--- src/rtl/writeback_pkg.sv ---
`default_nettype none
// ============================================================================
//  Module      : writeback_pkg
//  Description : Shared Y86-64 constants for the write-back stage: status
//                codes, icodes, register IDs, the W pipeline-register record
//                and the bubble value loaded on reset or bubble.
//  Revision    : 1.0 - initial release
// ============================================================================
package writeback_pkg;

    // Status codes
    localparam logic [2:0] c_SBUB = 3'd0;
    localparam logic [2:0] c_SAOK = 3'd1;
    localparam logic [2:0] c_SHLT = 3'd2;
    localparam logic [2:0] c_SADR = 3'd3;
    localparam logic [2:0] c_SINS = 3'd4;

    // Instruction codes
    localparam logic [3:0] c_IHALT   = 4'h0;
    localparam logic [3:0] c_INOP    = 4'h1;
    localparam logic [3:0] c_IRRMOVQ = 4'h2;
    localparam logic [3:0] c_IIRMOVQ = 4'h3;
    localparam logic [3:0] c_IRMMOVQ = 4'h4;
    localparam logic [3:0] c_IMRMOVQ = 4'h5;
    localparam logic [3:0] c_IOPQ    = 4'h6;
    localparam logic [3:0] c_IJXX    = 4'h7;
    localparam logic [3:0] c_ICALL   = 4'h8;
    localparam logic [3:0] c_IRET    = 4'h9;
    localparam logic [3:0] c_IPUSHQ  = 4'hA;
    localparam logic [3:0] c_IPOPQ   = 4'hB;

    // Register IDs
    localparam logic [3:0] c_RRSP  = 4'h4;
    localparam logic [3:0] c_RNONE = 4'hF;

    // W pipeline register contents
    typedef struct packed {
        logic [2:0]  stat;
        logic [3:0]  icode;
        logic [3:0]  dstE;
        logic [63:0] valE;
        logic [3:0]  dstM;
        logic [63:0] valM;
    } w_reg_t;

    localparam w_reg_t c_W_BUBBLE = '{
        stat  : c_SBUB,
        icode : c_INOP,
        dstE  : c_RNONE,
        valE  : 64'd0,
        dstM  : c_RNONE,
        valM  : 64'd0
    };

    // True for the status codes that stop the machine
    function automatic logic is_exc(input logic [2:0] stat);
        return (stat == c_SHLT) || (stat == c_SADR) || (stat == c_SINS);
    endfunction

endpackage : writeback_pkg
`default_nettype wire

--- src/rtl/wb_perf_cnt.sv ---
`default_nettype none
// ============================================================================
//  Module      : wb_perf_cnt
//  Description : Free-wrapping performance counter with count enable and
//                synchronous active-low clear.
//  Ports       : i_clk   - clock
//                i_rst_n - synchronous clear, active-low
//                i_en    - increment on this edge
//                o_count - current count (wraps modulo 2^CNT_W)
//  Revision    : 1.0 - initial release
// ============================================================================
module wb_perf_cnt #(
    parameter int CNT_W = 64
) (
    input  logic             i_clk,
    input  logic             i_rst_n,
    input  logic             i_en,
    output logic [CNT_W-1:0] o_count
);

    logic [CNT_W-1:0] r_count;

    always_ff @(posedge i_clk) begin
        if (!i_rst_n) begin
            r_count <= '0;
        end else if (i_en) begin
            r_count <= r_count + CNT_W'(1);
        end
    end

    assign o_count = r_count;

endmodule : wb_perf_cnt
`default_nettype wire

--- src/rtl/writeback.sv ---
`default_nettype none
// ============================================================================
//  Module      : writeback
//  Description : Y86-64 write-back (W) stage. Holds the W pipeline register,
//                drives register-file write ports / forwarding tags, freezes
//                the machine on halt or exception, reports processor status
//                and keeps retired-instruction and RUN-cycle counters.
//  Ports       : clk_i, rst_n_i         - clock, synchronous active-low reset
//                W_stall_i, W_bubble_i  - pipeline control for W
//                M_* / m_valM_i         - instruction arriving from memory
//                W_dst*_o, W_val*_o     - regfile write ports / forward tags
//                W_icode_o, W_stat_o    - raw W register contents
//                w_exc_o                - W holds HLT/ADR/INS
//                cpu_stat_o, halted_o   - architectural status
//                retired_o, cycles_o    - performance counters
//  Revision    : 1.0 - initial release
// ============================================================================
module writeback
    import writeback_pkg::*;
#(
    parameter int CNT_W = 64
) (
    input  logic             clk_i,
    input  logic             rst_n_i,
    input  logic             W_stall_i,
    input  logic             W_bubble_i,
    input  logic [2:0]       M_stat_i,
    input  logic [3:0]       M_icode_i,
    input  logic [3:0]       M_dstE_i,
    input  logic [63:0]      M_valE_i,
    input  logic [3:0]       M_dstM_i,
    input  logic [63:0]      m_valM_i,
    output logic [3:0]       W_dstE_o,
    output logic [63:0]      W_valE_o,
    output logic [3:0]       W_dstM_o,
    output logic [63:0]      W_valM_o,
    output logic [3:0]       W_icode_o,
    output logic [2:0]       W_stat_o,
    output logic             w_exc_o,
    output logic [2:0]       cpu_stat_o,
    output logic             halted_o,
    output logic [CNT_W-1:0] retired_o,
    output logic [CNT_W-1:0] cycles_o
);

    typedef enum logic [1:0] {
        ST_RUN  = 2'd0,
        ST_HALT = 2'd1,
        ST_ERR  = 2'd2
    } wb_state_e;

    wb_state_e r_state;
    wb_state_e w_state_nxt;
    w_reg_t    r_w;
    logic [2:0] r_frz_stat;
    logic       w_run;
    logic       w_retire;

    assign w_run = (r_state == ST_RUN);

    // ------------------------------------------------------------------
    // Status FSM: leaves RUN on the edge where W carries the fault code,
    // then stays put until reset.
    // ------------------------------------------------------------------
    always_ff @(posedge clk_i) begin
        if (!rst_n_i) begin
            r_state <= ST_RUN;
        end else begin
            r_state <= w_state_nxt;
        end
    end

    always_comb begin
        w_state_nxt = r_state;
        if (r_state == ST_RUN) begin
            if (r_w.stat == c_SHLT) begin
                w_state_nxt = ST_HALT;
            end else if ((r_w.stat == c_SADR) || (r_w.stat == c_SINS)) begin
                w_state_nxt = ST_ERR;
            end
        end
    end

    // Status reported while frozen. It tracks W every RUN cycle, so on the
    // freezing edge it captures the fault code itself; anything loaded into
    // W on that same edge cannot disturb the reported status afterwards.
    always_ff @(posedge clk_i) begin
        if (!rst_n_i) begin
            r_frz_stat <= c_SAOK;
        end else if (w_run) begin
            r_frz_stat <= r_w.stat;
        end
    end

    // ------------------------------------------------------------------
    // W pipeline register: reset > frozen > stall > bubble > load
    // ------------------------------------------------------------------
    always_ff @(posedge clk_i) begin
        if (!rst_n_i) begin
            r_w <= c_W_BUBBLE;
        end else if (w_run && !W_stall_i) begin
            if (W_bubble_i) begin
                r_w <= c_W_BUBBLE;
            end else begin
                r_w <= '{
                    stat  : M_stat_i,
                    icode : M_icode_i,
                    dstE  : M_dstE_i,
                    valE  : M_valE_i,
                    dstM  : M_dstM_i,
                    valM  : m_valM_i
                };
            end
        end
    end

    // ------------------------------------------------------------------
    // Outputs: only a healthy instruction in a running machine writes
    // ------------------------------------------------------------------
    assign W_dstE_o   = (w_run && (r_w.stat == c_SAOK)) ? r_w.dstE : c_RNONE;
    assign W_dstM_o   = (w_run && (r_w.stat == c_SAOK)) ? r_w.dstM : c_RNONE;
    assign W_valE_o   = r_w.valE;
    assign W_valM_o   = r_w.valM;
    assign W_icode_o  = r_w.icode;
    assign W_stat_o   = r_w.stat;
    assign w_exc_o    = is_exc(r_w.stat);
    assign halted_o   = !w_run;
    assign cpu_stat_o = !w_run                ? r_frz_stat :
                        (r_w.stat == c_SBUB)  ? c_SAOK     : r_w.stat;

    // An AOK instruction retires on the edge it leaves W, so a stalled one
    // is counted once, on release.
    assign w_retire = w_run && (r_w.stat == c_SAOK) && !W_stall_i;

    wb_perf_cnt #(.CNT_W(CNT_W)) u_retired_cnt (
        .i_clk   (clk_i),
        .i_rst_n (rst_n_i),
        .i_en    (w_retire),
        .o_count (retired_o)
    );

    wb_perf_cnt #(.CNT_W(CNT_W)) u_cycles_cnt (
        .i_clk   (clk_i),
        .i_rst_n (rst_n_i),
        .i_en    (w_run),
        .o_count (cycles_o)
    );

endmodule : writeback
`default_nettype wire

--- config.mk ---
export PLATFORM = ihp-sg13g2
export DESIGN_NAME = writeback
export DESIGN_NICKNAME = d
export VERILOG_FILES = /design/src/rtl/writeback_pkg.sv /design/src/rtl/wb_perf_cnt.sv /design/src/rtl/writeback.sv
export SDC_FILE = /design/constraint.sdc
export NUM_CORES = 1
export LEC_CHECK = 0
export BUFFER_PORTS_ARGS = -buffer_cell sg13g2_buf_2
export CAP_MARGIN = 20
export CORE_ASPECT_RATIO = 0.9
export CORE_MARGIN = 22
export CORE_UTILIZATION = 55
export CTS_BUF_LIST = sg13g2_buf_8
export DETAILED_ROUTE_END_ITERATION = 8
export HOLD_SLACK_MARGIN = 0.12
export PLACE_DENSITY = 0.93
export SLEW_MARGIN = 15
export SYNTH_ARGS = -nofsm -noshare
export SYNTH_HDL_FRONTEND = slang
export SYNTH_SLANG_ARGS = --single-unit
--- constraint.sdc ---
create_clock -name clk_i -period 1.85 [get_ports clk_i]
set_input_delay 0 -clock clk_i [delete_from_list [all_inputs] [get_ports clk_i]]
set_output_delay 0 -clock clk_i [all_outputs]
set_load 0.01 [all_outputs]
# == Word level (Yosys, flattened, before mapping) ==
# Index checks and enable logic that the tools add are counted.
# word_totals
register_bits,276
inputBits,147
out_inout_bits,276
wordCells,35
# classes
add_sub_neg,2
n_eq_ne,4
mux,7
n_reduce_logical,12
# ops
operator,n
143-bit 2-to-1 mux,1
64-bit by 1-bit adder with 64-bit output (second input constant),2
4-bit 2-to-1 mux,2
3-bit by 2-bit equality test with 1-bit output (second input constant),2
3-bit 2-to-1 mux,2
2-bit 2-to-1 mux,2
3-bit by 1-bit equality test with 1-bit output (second input constant),1
3-bit equality test (second input constant),1
1-bit logical AND,3
3-bit logical NOT,1
1-bit logical OR,3
1-bit logical NOT,2
2-bit logical NOT,1
2-bit AND reduction,1
2-bit nonzero test,1

# == Logic depth before layout (Yosys ltp) ==
# Gate-level depths: netlist of run 1.
# depth
ltp_word,4
mapped_depth,10
depth_no_buf,6

# == Modules after synthesis ==
# Synthesis of run 1 repeated with hierarchy kept, for this count alone.
# unflattened
hier_cells,1532
area_unflattened_um2,25730.0
# modules_own_cells
mod,n_inst,cells_per_inst,area_each_um2,seq_area_each_um2
writeback,1,816,13533.6,7250.3
wb_perf_cnt,2,358,6098.2,3135.3

# == Worst setup path after synthesis of run 1 ==
# Ideal clock, no wire load.
# synth_path
kind,register to register
startpoint,register u_cycles_cnt.r_count[5] (netlist: u_cycles_cnt.o_count[5])
endpoint,register u_cycles_cnt.r_count[53] (netlist: u_cycles_cnt.o_count[53])
setup_time_ns,0.122
arrival_time_ns,1.318
t_required_ns,1.728
setup_slack_ns,0.410
stages_incl_launch_ff,11
n_path_buf,5
synth_period_minus_slack_ns,1.440
cell_sequence,dfrbpq_1 -> buf_8 -> and4_1 -> buf_2 -> nand3_1 -> buf_2 -> or4_1 -> buf_2 -> buf_8 -> nor4_2 -> mux2_1
# synth_between
elab_chain_len,1
# synth_lines
element,line_no,source
start: declaration,wb_perf_cnt.sv:21,logic [CNT_W-1:0] r_count;
start signal: assignment,wb_perf_cnt.sv:27,r_count <= r_count + CNT_W'(1);
64-bit by 1-bit adder with 64-bit output,wb_perf_cnt.sv:27,
# Every way passes these cells.
# A chain may end at the register's enable or synchronous reset.

# == Worst setup path after layout of run 1 ==
# layout_path
startpoint,register r_state[1]
endpoint,register r_w (netlist bit W_valE_o[19])
# layout_between
elab_chain_len,2
# layout_lines
element,line_no,source
start: declaration,writeback.sv:52,wb_state_e r_state;
start signal: assignment,writeback.sv:69,r_state <= w_state_nxt;
2-bit logical NOT,writeback.sv:59,assign w_run = (r_state == ST_RUN);
1-bit logical AND,writeback.sv:101,end else if (w_run && !W_stall_i) begin
end signal: assignment,writeback.sv:100,r_w <= c_W_BUBBLE;
end signal: assignment,writeback.sv:103,r_w <= c_W_BUBBLE;
end signal: assignment,writeback.sv:105,r_w <= '{
end: declaration,writeback.sv:54,w_reg_t r_w;
# Every way passes these cells.

==> flow_metrics.py, run 1 <==
metrics = {
    "flow_run": {
        "drv_cap": 0,
    },
    "layout": {
        "area_delta_synth_final_pct": 32.3,
        "layout.cells.non_filler": 2397,
        "antenna_cells": 0,
        "nets": 2540,
        "design_area_um2": 34800,
        "n_fill_cell": 1880,
        "final_core_util_pct": 74.1,
        "drive_gt1_share_pct": 21.4,
    },
    "synth": {
        "syn_inst": 1605,
        "synth_area_um2": 26300,
        "yosysUniqueCellTypes": 33,
        "ys.warnings.count": 1,
        "syn_area_per_cell_um2": 16.4,
        "seq_area_frac_synth_pct": 51.3,
        "synth_seq_cells": 276,
        "synthFlopType": "dfrbpq_1",
    },
    "floorplanning": {
        "floorplan.initialDensity_pct": 56.0,
        "fp.dieW_um": 275,
        "io_pins": 423,
        "die_h_um": 252,
        "n_tap_cell": 0,
        "core_area_um2": 47000,
        "die_area_um2": 69100,
        "rows": 54,
    },
    "placed_design": {
        "portBuffers": 422,
        "hpwl_mm": 55.0,
        "placed_area_um2": 31200,
        "pre_cts_ws_ps": 184,
        "place_inst": 2197,
        "finalWeightedCongestion": 0.651,
    },
    "worst_setup_path": {
        "worst-endpoint-required_ps": 2000,
        "start_kind": "flop",
        "cp_max_fo": 8,
        "critPathKind": "reg -> reg",
        "end_kind": "flop",
        "critPathArrivalTime_ps": 1850,
    },
    "global_route": {
        "antenna_found_initial": 0,
        "overflow": 0,
        "grt_pass1_vias": 14300,
        "grt_pass1_wl_mm": 115,
        "track_usage_pct": 14.6,
        "grt_max_degree": 9,
    },
    "power": {
        "p_total_mw": 13.0,
        "peakVddDrop_mv": 9.32,
        "powerDensity_nw_per_um2": 372,
        "leakage_nw": 1030,
    },
    "clock_network": {
        "cts_tree": "done",
        "insertion_delay_ps": 290,
        "cts_buffers": 44,
        "htree_levels": 3,
        "cts_num_sinks": 276,
        "cts.clk_slew.worst_paths_ps": 40,
        "cts-root-buf": "buf_8",
        "cts_buffer_depth": 3,
    },
    "route": {
        "drtIter0Drc": 1433,
        "via_per_inst": 6.23,
        "metal2_length_mm": 39.7,
        "wire_per_inst_um": 32.8,
        "dr_wl_metal4_mm": 7.57,
        "routed_wl_mm": 78.6,
        "dr_wl_metal3_mm": 31.2,
        "dr.pass1.iters": 5,
        "antenna_left": 0,
        "via_count": 14900,
        "drc": 0,
    },
    "timing": {
        "tns_ps": 0,
        "slew_viol_final": 0,
        "setup_viol": 0,
        "finClkSkew_ps": 14.0,
        "hold_viol_final": 0,
        "period_minus_slack_ps": 1690,
        "tightest_slew_ps": 346,
        "drv_fanout": 0,
        "setup_ws_ps": 155,
        "whs_ps": 274,
        "timing.slew.headroom_pct": 86.2,
        "fmax_mhz": 590,
        "rsz0062_at_grt": "false",
        "layout_worst_path_cycle_share_pct": 91.6,
    },
    "status": {
        "run_status": "finished, final reports clean",
    },
    "worst_hold_path": {
        "hold_class": "in -> reg",
    },
}
cell families after synthesis:
logic type / count (synthesis) / synth area share [%]
flops: 276 / 51.3
simple gates: 708 / 26.7
xor+xnor: 53 / 2.92
other cells: 1 / 0.0276
compound gates: 241 / 8.37
mux: 28 / 1.93
buf+inv: 298 / 8.72
synthesized netlist by cell type (all sizes together) (27+ instances only):
library cell	count	area (um^2)
dfrbpq	276	13500
buf	266	2120
a21oi	183	1670
nand2	181	1310
nand3b	144	1830
nor2	113	824
o21ai	56	508
and2	45	408
nand4	44	479
nor3	41	488
nand3	37	336
or3	35	445
inv	32	180
mux2	28	508
xor2	27	392
registers in the layout (all words and copies together) (netlist names):
register and flops:
W_icode_o 4, W_stat_o 3, W_valE_o 64, W_valM_o 64, r_frz_stat 3, r_state 2, r_w 8, u_cycles_cnt.o_count 64
u_retired_cnt.o_count 64
layer usage:
metal   part of all wire [%]  vias to the layer above  track usage, %
Metal5                  0.14                        -               0
Metal4                   9.6                       18            2.47
Metal3                    40                      942            20.1
Metal2                    51                     7085            38.6
Metal1                     -                     6877               -
final timing paths:
path,startpoint,end,slack (ps),cells after the start
max reg2reg,r_state[1],W_valE_o[19],160,9
max,r_state[1],W_valE_o[19],160,9
min,m_valM_i[36],W_valM_o[36],270,4
min reg2reg,W_valM_o[1],W_valM_o[1],290,2
placed cells by master (no fill, tap or decap):
cell type        n
and4_1          16
nor4_2           8
nor3_2          16
buf_2          432
dlygate4sd3_1  150
a21o_1           2
inv_4            2
nand4_1         44
and2_1          45
dfrbpq_1       276
xor2_1          27
inv_1           31
a21oi_1        181
nor2b_1          1
buf_1          151
buf_8           49
mux2_1          28
o21ai_1         56
nand3b_1       144
nor2_2           2
or3_1           35
nand2_1        181
or4_1            6
and3_1           9
and4_2           1
a21oi_2          2
nand3_1         37
nor2_1         111
nor3_1          25
nor4_1          14
xnor2_1         26
tiehi          276
or2_1           13
power breakdown:
part,internal [mW],switching [mW]
clock network,1.96,1.61
logic,0.493,0.597
registers,8.23,0.0656
area by class of cell:
type	count	area [um^2]	share of cell area [%]
tie cells	276	2000	5.75
clock inverters	1	10.9	0.0312
repair buffers	733	7460	21.4
multi-input cells	1030	10500	30.2
flip-flops and latches	276	13500	38.8
clock buffers	49	1160	3.32
inverters	32	180	0.515
what timing repair did:
item                                   in CTS  in global routing
resized for setup                           0                  3
setup buffers                               0                  0
endpoints found under the hold margin     147                  0
setup endpoints to repair                   0                  3
hold buffers                              150                  0
critical path, stage by stage (launching register included):
cell and delay (ps):
dfrbpq_1 200, nor2_2 120, inv_4 70, nor2_2 100
buf_2 160, buf_1 170, buf_2 160, nand3b_1 90
dlygate4sd3_1 410, a21oi_1 90
(Power assumes the default switching activity.)
==> inputs of run 2 (changes only) <==
--- a/config.mk
+++ b/config.mk
@@ -13,7 +13,7 @@
 export CTS_BUF_LIST = sg13g2_buf_8
 export DETAILED_ROUTE_END_ITERATION = 8
 export HOLD_SLACK_MARGIN = 0.12
-export PLACE_DENSITY = 0.93
+export PLACE_DENSITY = 0.9
 export SLEW_MARGIN = 15
 export SYNTH_ARGS = -nofsm -noshare
 export SYNTH_HDL_FRONTEND = slang
==> flow_metrics.py, run 2 (same netlist as run 1, synthesis figures left out) <==
metrics = {
    "status": {
        "run_status": "finished, final reports clean",
    },
    "timing": {
        "tightest_slew_ps": 421,
        "tns_ps": 0,
        "finClkSkew_ps": 14.2,
        "period_minus_slack_ps": 1760,
        "timing.slew.headroom_pct": 83.2,
        "hold_viol_final": 0,
        "rsz0062_at_grt": "false",
        "setup_viol": 0,
        "drv_fanout": 0,
        "fmax_mhz": 567,
        "layout_worst_path_cycle_share_pct": 95.3,
        "slew_viol_final": 0,
    },
    "worst_setup_path": {
        "reg2reg_from": "r_state[1]",
        "critPathKind": "reg -> reg",
        "crit_chain": "or3_1, buf_2, buf_1, buf_1, buf_1, buf_1, nand2_1, a21oi_1",
        "r2r-end": "W_valE_o[1]",
        "end_kind": "flop",
        "cp_top_family": "buffers and inverters",
        "worst-endpoint-required_ps": 2000,
        "critPathArrivalTime_ps": 1910,
        "path_depth": 8,
        "crit_start": "r_state[1]",
        "cp_max_fo": 8,
        "path_common_cell": "buf_1",
        "r2r_setup_slack_ps": 90,
        "crit_end": "W_valE_o[1]",
        "worst-path-buf-inv": 5,
        "start_kind": "flop",
        "ff2ff_path_depth": 8,
        "max_stage_delay_ps": 210,
        "cp_slowest_cell": "dfrbpq_1",
    },
    "clock_network": {
        "cts_num_sinks": 276,
        "cts-root-buf": "buf_8",
        "cts.clk_slew.worst_paths_ps": 40,
        "htree_levels": 3,
        "cts_buffer_depth": 3,
        "cts_tree": "done",
        "insertion_delay_ps": 300,
        "cts_buffers": 44,
    },
    "layout": {
        "area_delta_synth_final_pct": 32.0,
        "drive_gt1_share_pct": 21.4,
        "most-common-layout-cells": "431 x buf_2, 276 x dfrbpq_1, 276 x tiehi",
        "layout.cells.most_common": "buf_2",
        "antenna_cells": 0,
        "design_area_um2": 34800,
        "n_fill_cell": 1903,
        "nets": 2533,
    },
    "route": {
        "drtIter0Drc": 1437,
        "via_count": 14800,
        "via_per_inst": 6.18,
        "antenna_left": 0,
        "drc": 0,
        "routed_wl_mm": 78.2,
        "dr.pass1.iters": 5,
        "wire_per_inst_um": 32.7,
    },
    "floorplanning": {
        "die_area_um2": 69100,
        "floorplan.initialDensity_pct": 56.0,
        "fp.dieW_um": 275,
        "rows": 54,
        "die_h_um": 252,
        "core_area_um2": 47000,
        "io_pins": 423,
        "n_tap_cell": 0,
    },
    "global_route": {
        "grt.busiest_layer": "Metal2",
        "grt_max_degree": 9,
        "antenna_found_initial": 1,
        "grt_pass1_wl_mm": 113,
        "grt_pass1_vias": 14000,
        "metal4_usage_pct": 2.21,
        "use_metal3_pct": 19.4,
        "overflow": 0,
        "track_usage_pct": 14.4,
        "metal2_usage_pct": 38.7,
    },
    "placed_design": {
        "placed_area_um2": 31200,
        "finalWeightedCongestion": 0.650,
        "hpwl_mm": 53.2,
        "portBuffers": 422,
    },
    "flow_run": {
        "drv_cap": 0,
    },
    "power": {
        "p_sw_mw": 2.30,
        "internal-power_mw": 10.7,
        "leakage_nw": 1040,
        "combPwrFrac_pct": 8.3,
        "powerDensity_nw_per_um2": 373,
        "switching_share_pct": 17.7,
        "peakVddDrop_mv": 12.1,
        "sequentialPowerShare_pct": 63.9,
        "pwr-share-clk_pct": 27.7,
    },
    "worst_hold_path": {
        "hold_path_depth": 5,
        "hold_class": "in -> reg",
    },
}
[run 2: cell count changes in the layout (fill, tap and decap cells not counted), sizes merged]
| cell | before | now |
|---|---|---|
| buf | 632 | 630 |
| dlygate4sd3 | 150 | 145 |
[run 2: what timing repair did]
| action | CTS | global route |
|---|---|---|
| setup buffers | 0 | 0 |
| hold endpoints to repair | 151 | 0 |
| endpoints found under the setup margin | 0 | 2 |
| hold buffers | 145 | 0 |
| resized for setup | 0 | 2 |
[run 2: how the worst min path moves through the flow]
stage,startpoint,endpoint,slack [ps]
CTS,W_stall_i,u_retired_cnt.o_count[2],130
global route,W_stall_i,u_retired_cnt.o_count[2],160
finish,W_stall_i,W_stat_o[0],150
global placement,M_valE_i[43],W_valE_o[43],180
floorplan,M_icode_i[1],W_icode_o[1],120
detailed placement,M_valE_i[47],W_valE_o[47],190
[run 2: cell type report]
type,count,area [um^2],area share (%)
tie cells,276,2000,5.76
flip-flops and latches,276,13500,38.9
inverters,32,180,0.517
clock buffers,49,1160,3.33
multi-input cells,1030,10500,30.3
repair buffers,726,7370,21.2
clock inverters,1,10.9,0.0313
[run 2: metrics by stage]
step | cells | hold WS (ps) | util, % | total power, mW | worst slack, ps
after CTS | 2390 | 129 | 73.9 | 12.8 | 68.4
after global placement | 2195 | 184 | 66.4 | 9.14 | 237
final | 2390 | 150 | 73.9 | 13.0 | 87.0
after detailed placement | 2195 | 187 | 66.4 | 9.17 | 167
after global routing | 2390 | 157 | 73.9 | 13.3 | 7.80
after floorplan | 1880 | 118 | - | 8.83 | 410
[run 2: per-layer routing]
layer,routed length [um],vias up
Metal1,-,6850
Metal2,40100,7001
Metal3,30300,886
Metal4,7470,27
Metal5,372,-
[run 2: power groups by stage]
stage / registers [mW] / logic [mW] / clock network [mW]
3_5_place_dp: 8.37 / 0.801 / 0
2_1_floorplan: 8.35 / 0.482 / 0
4_1_cts: 8.29 / 1.00 / 3.53
3_3_place_gp: 8.36 / 0.781 / 0
6_report: 8.30 / 1.08 / 3.59
5_1_grt: 8.30 / 1.15 / 3.82
[run 2: worst min-delay path, delay by kind of cell]
kind	cells	cell delay, ps
buf+inv	2	180
compound gates	1	70
simple gates	2	150
==> inputs of run 3 (changes only) <==
--- a/config.mk
+++ b/config.mk
@@ -17,4 +17,5 @@
 export SLEW_MARGIN = 15
 export SYNTH_ARGS = -nofsm -noshare
 export SYNTH_HDL_FRONTEND = slang
+export SYNTH_HIERARCHICAL = 1
 export SYNTH_SLANG_ARGS = --single-unit
==> flow_metrics.py, run 3 <==
metrics = {
    "route": {
        "wire_per_inst_um": 31.6,
        "via_count": 14300,
        "drtIter0Drc": 1184,
        "dr.pass1.iters": 5,
        "via_per_inst": 6.00,
        "routed_wl_mm": 75.3,
        "antenna_left": 0,
        "drc": 0,
    },
    "synth": {
        "yosysTopAreaCell": "dfrbpq_1",
        "synth_most_common_cell": "dfrbpq_1",
        "synthTopCellsByCount": "276 x dfrbpq_1, 184 x buf_1, 170 x nand2_1",
        "synth_area_leaders": "dfrbpq_1 53%, nand3b_1 6.9%, a21oi_1 5.7%",
        "synth_area_um2": 25700,
        "ys.warnings.count": 5,
        "syn_area_per_cell_um2": 16.8,
        "synthFlopType": "dfrbpq_1",
        "synth_seq_cells": 276,
        "syn_inst": 1532,
        "yosysUniqueCellTypes": 31,
        "seq_area_frac_synth_pct": 52.5,
        "netlist.area_leader.share_pct": 52.5,
    },
    "placed_design": {
        "portBuffers": 422,
        "pre_cts_ws_ps": -47.0,
        "finalWeightedCongestion": 0.607,
        "hpwl_mm": 50.1,
    },
    "clock_network": {
        "htree_levels": 3,
        "cts.clk_slew.worst_paths_ps": 40,
        "insertion_delay_ps": 290,
        "cts_tree": "done",
        "cts_buffers": 44,
        "cts-root-buf": "buf_8",
        "cts_buffer_depth": 3,
        "cts_num_sinks": 276,
    },
    "timing": {
        "finClkSkew_ps": 12.7,
        "tightest_slew_ps": 343,
        "timing.slew.headroom_pct": 86.3,
        "period_minus_slack_ps": 1730,
        "rsz0062_at_grt": "false",
        "drv_fanout": 0,
        "setup_ws_ps": 122,
        "whs_ps": 194,
        "hold_viol_final": 0,
        "layout_worst_path_cycle_share_pct": 93.4,
        "slew_viol_final": 0,
        "setup_viol": 0,
        "tns_ps": 0,
        "fmax_mhz": 579,
    },
    "worst_setup_path": {
        "cp_max_fo": 8,
        "critPathArrivalTime_ps": 1890,
        "start_kind": "flop",
        "worst-endpoint-required_ps": 2010,
        "critPathKind": "reg -> reg",
        "end_kind": "flop",
    },
    "status": {
        "run_status": "finished, final reports clean",
    },
    "global_route": {
        "overflow": 0,
        "track_usage_pct": 14.3,
        "antenna_found_initial": 1,
        "grt_pass1_vias": 13800,
        "grt_pass1_wl_mm": 110,
        "grt_max_degree": 9,
    },
    "floorplanning": {
        "fp.dieW_um": 272,
        "io_pins": 423,
        "die_h_um": 249,
        "core_area_um2": 46400,
        "n_tap_cell": 0,
        "floorplan.initialDensity_pct": 55.4,
        "rows": 54,
        "die_area_um2": 67800,
    },
    "worst_hold_path": {
        "hold_class": "in -> reg",
    },
    "power": {
        "p_total_mw": 12.9,
        "powerDensity_nw_per_um2": 375,
        "leakage_nw": 1020,
        "peakVddDrop_mv": 6.80,
    },
    "layout": {
        "final_core_util_pct": 74.3,
        "most-common-layout-cells": "433 x buf_2, 276 x dfrbpq_1, 276 x tiehi",
        "layout.cells.most_common": "buf_2",
        "area_delta_synth_final_pct": 34.2,
        "nets": 2518,
        "drive_gt1_share_pct": 21.5,
    },
    "flow_run": {
        "drv_cap": 0,
    },
}
run 3: per-stage QoR:
step / instance area (um^2) / cells
floorplan: 27800 / 1805
global placement: 30800 / 2166
detailed placement: 30800 / 2166
CTS: 34400 / 2368
global route: 34500 / 2378
finish: 34500 / 2378
run 3: worst max-delay path: stages, from the launching register on:
cell,delay (ps)
dfrbpq_1,260
nand4_1,250
nor4_2,270
nand4_1,160
buf_1,150
buf_2,150
nor4_2,150
mux2_1,200
run 3: power by group:
group          switching [mW]  internal (mW)
Clock                    1.62           1.96
Combinational           0.577          0.497
Sequential             0.0637           8.23
Total                    2.26           10.7
run 3: path summary, 6_finish.rpt:
check | from | endpoint | slack (ps) | cells past startpoint
setup / recovery | u_cycles_cnt/o_count[11] | u_cycles_cnt/o_count[55] | 120 | 7
hold / removal | W_bubble_i | W_valM_o[13] | 190 | 4
setup reg to reg | u_cycles_cnt/o_count[11] | u_cycles_cnt/o_count[55] | 120 | 7
hold reg to reg | W_valM_o[29] | W_valM_o[29] | 290 | 2
run 3: logic make-up (layout without fill, tap and decap cells):
family / after synthesis / in the layout / share of synthesized area [%]
AND/OR/NAND/NOR: 683 / 683 / 25.2
flip-flops: 276 / 276 / 52.5
multiplexers: 38 / 38 / 2.68
other: 3 / 277 / 0.0846
XOR/XNOR: 68 / 68 / 3.84
buffers and inverters: 269 / 841 / 8.72
AO/OA/AOI/OAI: 195 / 195 / 6.89
run 3: per-layer routing:
| metal | global-route usage [%] | up-vias | wire (um) |
|---|---|---|---|
| Metal2 | 38.2 | 6776 | 39600 |
| Metal3 | 18.5 | 792 | 28500 |
| Metal5 | 0 | - | 25 |
| Metal1 | - | 6692 | - |
| Metal4 | 2.86 | 8 | 7120 |
run 3: layout make-up:
cell class              instances  area [um^2]
flip-flops and latches        276        13500
fillers                      1838        11900
multi-input cells             984        10000
repair buffers                747         7580
tie cells                     276         2000
clock buffers                  49         1160
inverters                      42          229
clock inverters                 3         18.1
diodes                          1         5.44
run 3: timing repair:
item	CTS	global route
gates resized for setup	0	3
endpoints found under the hold margin	154	0
setup buffers	3	9
setup endpoints to repair	16	32
hold buffers	147	0
pin swaps	3	7
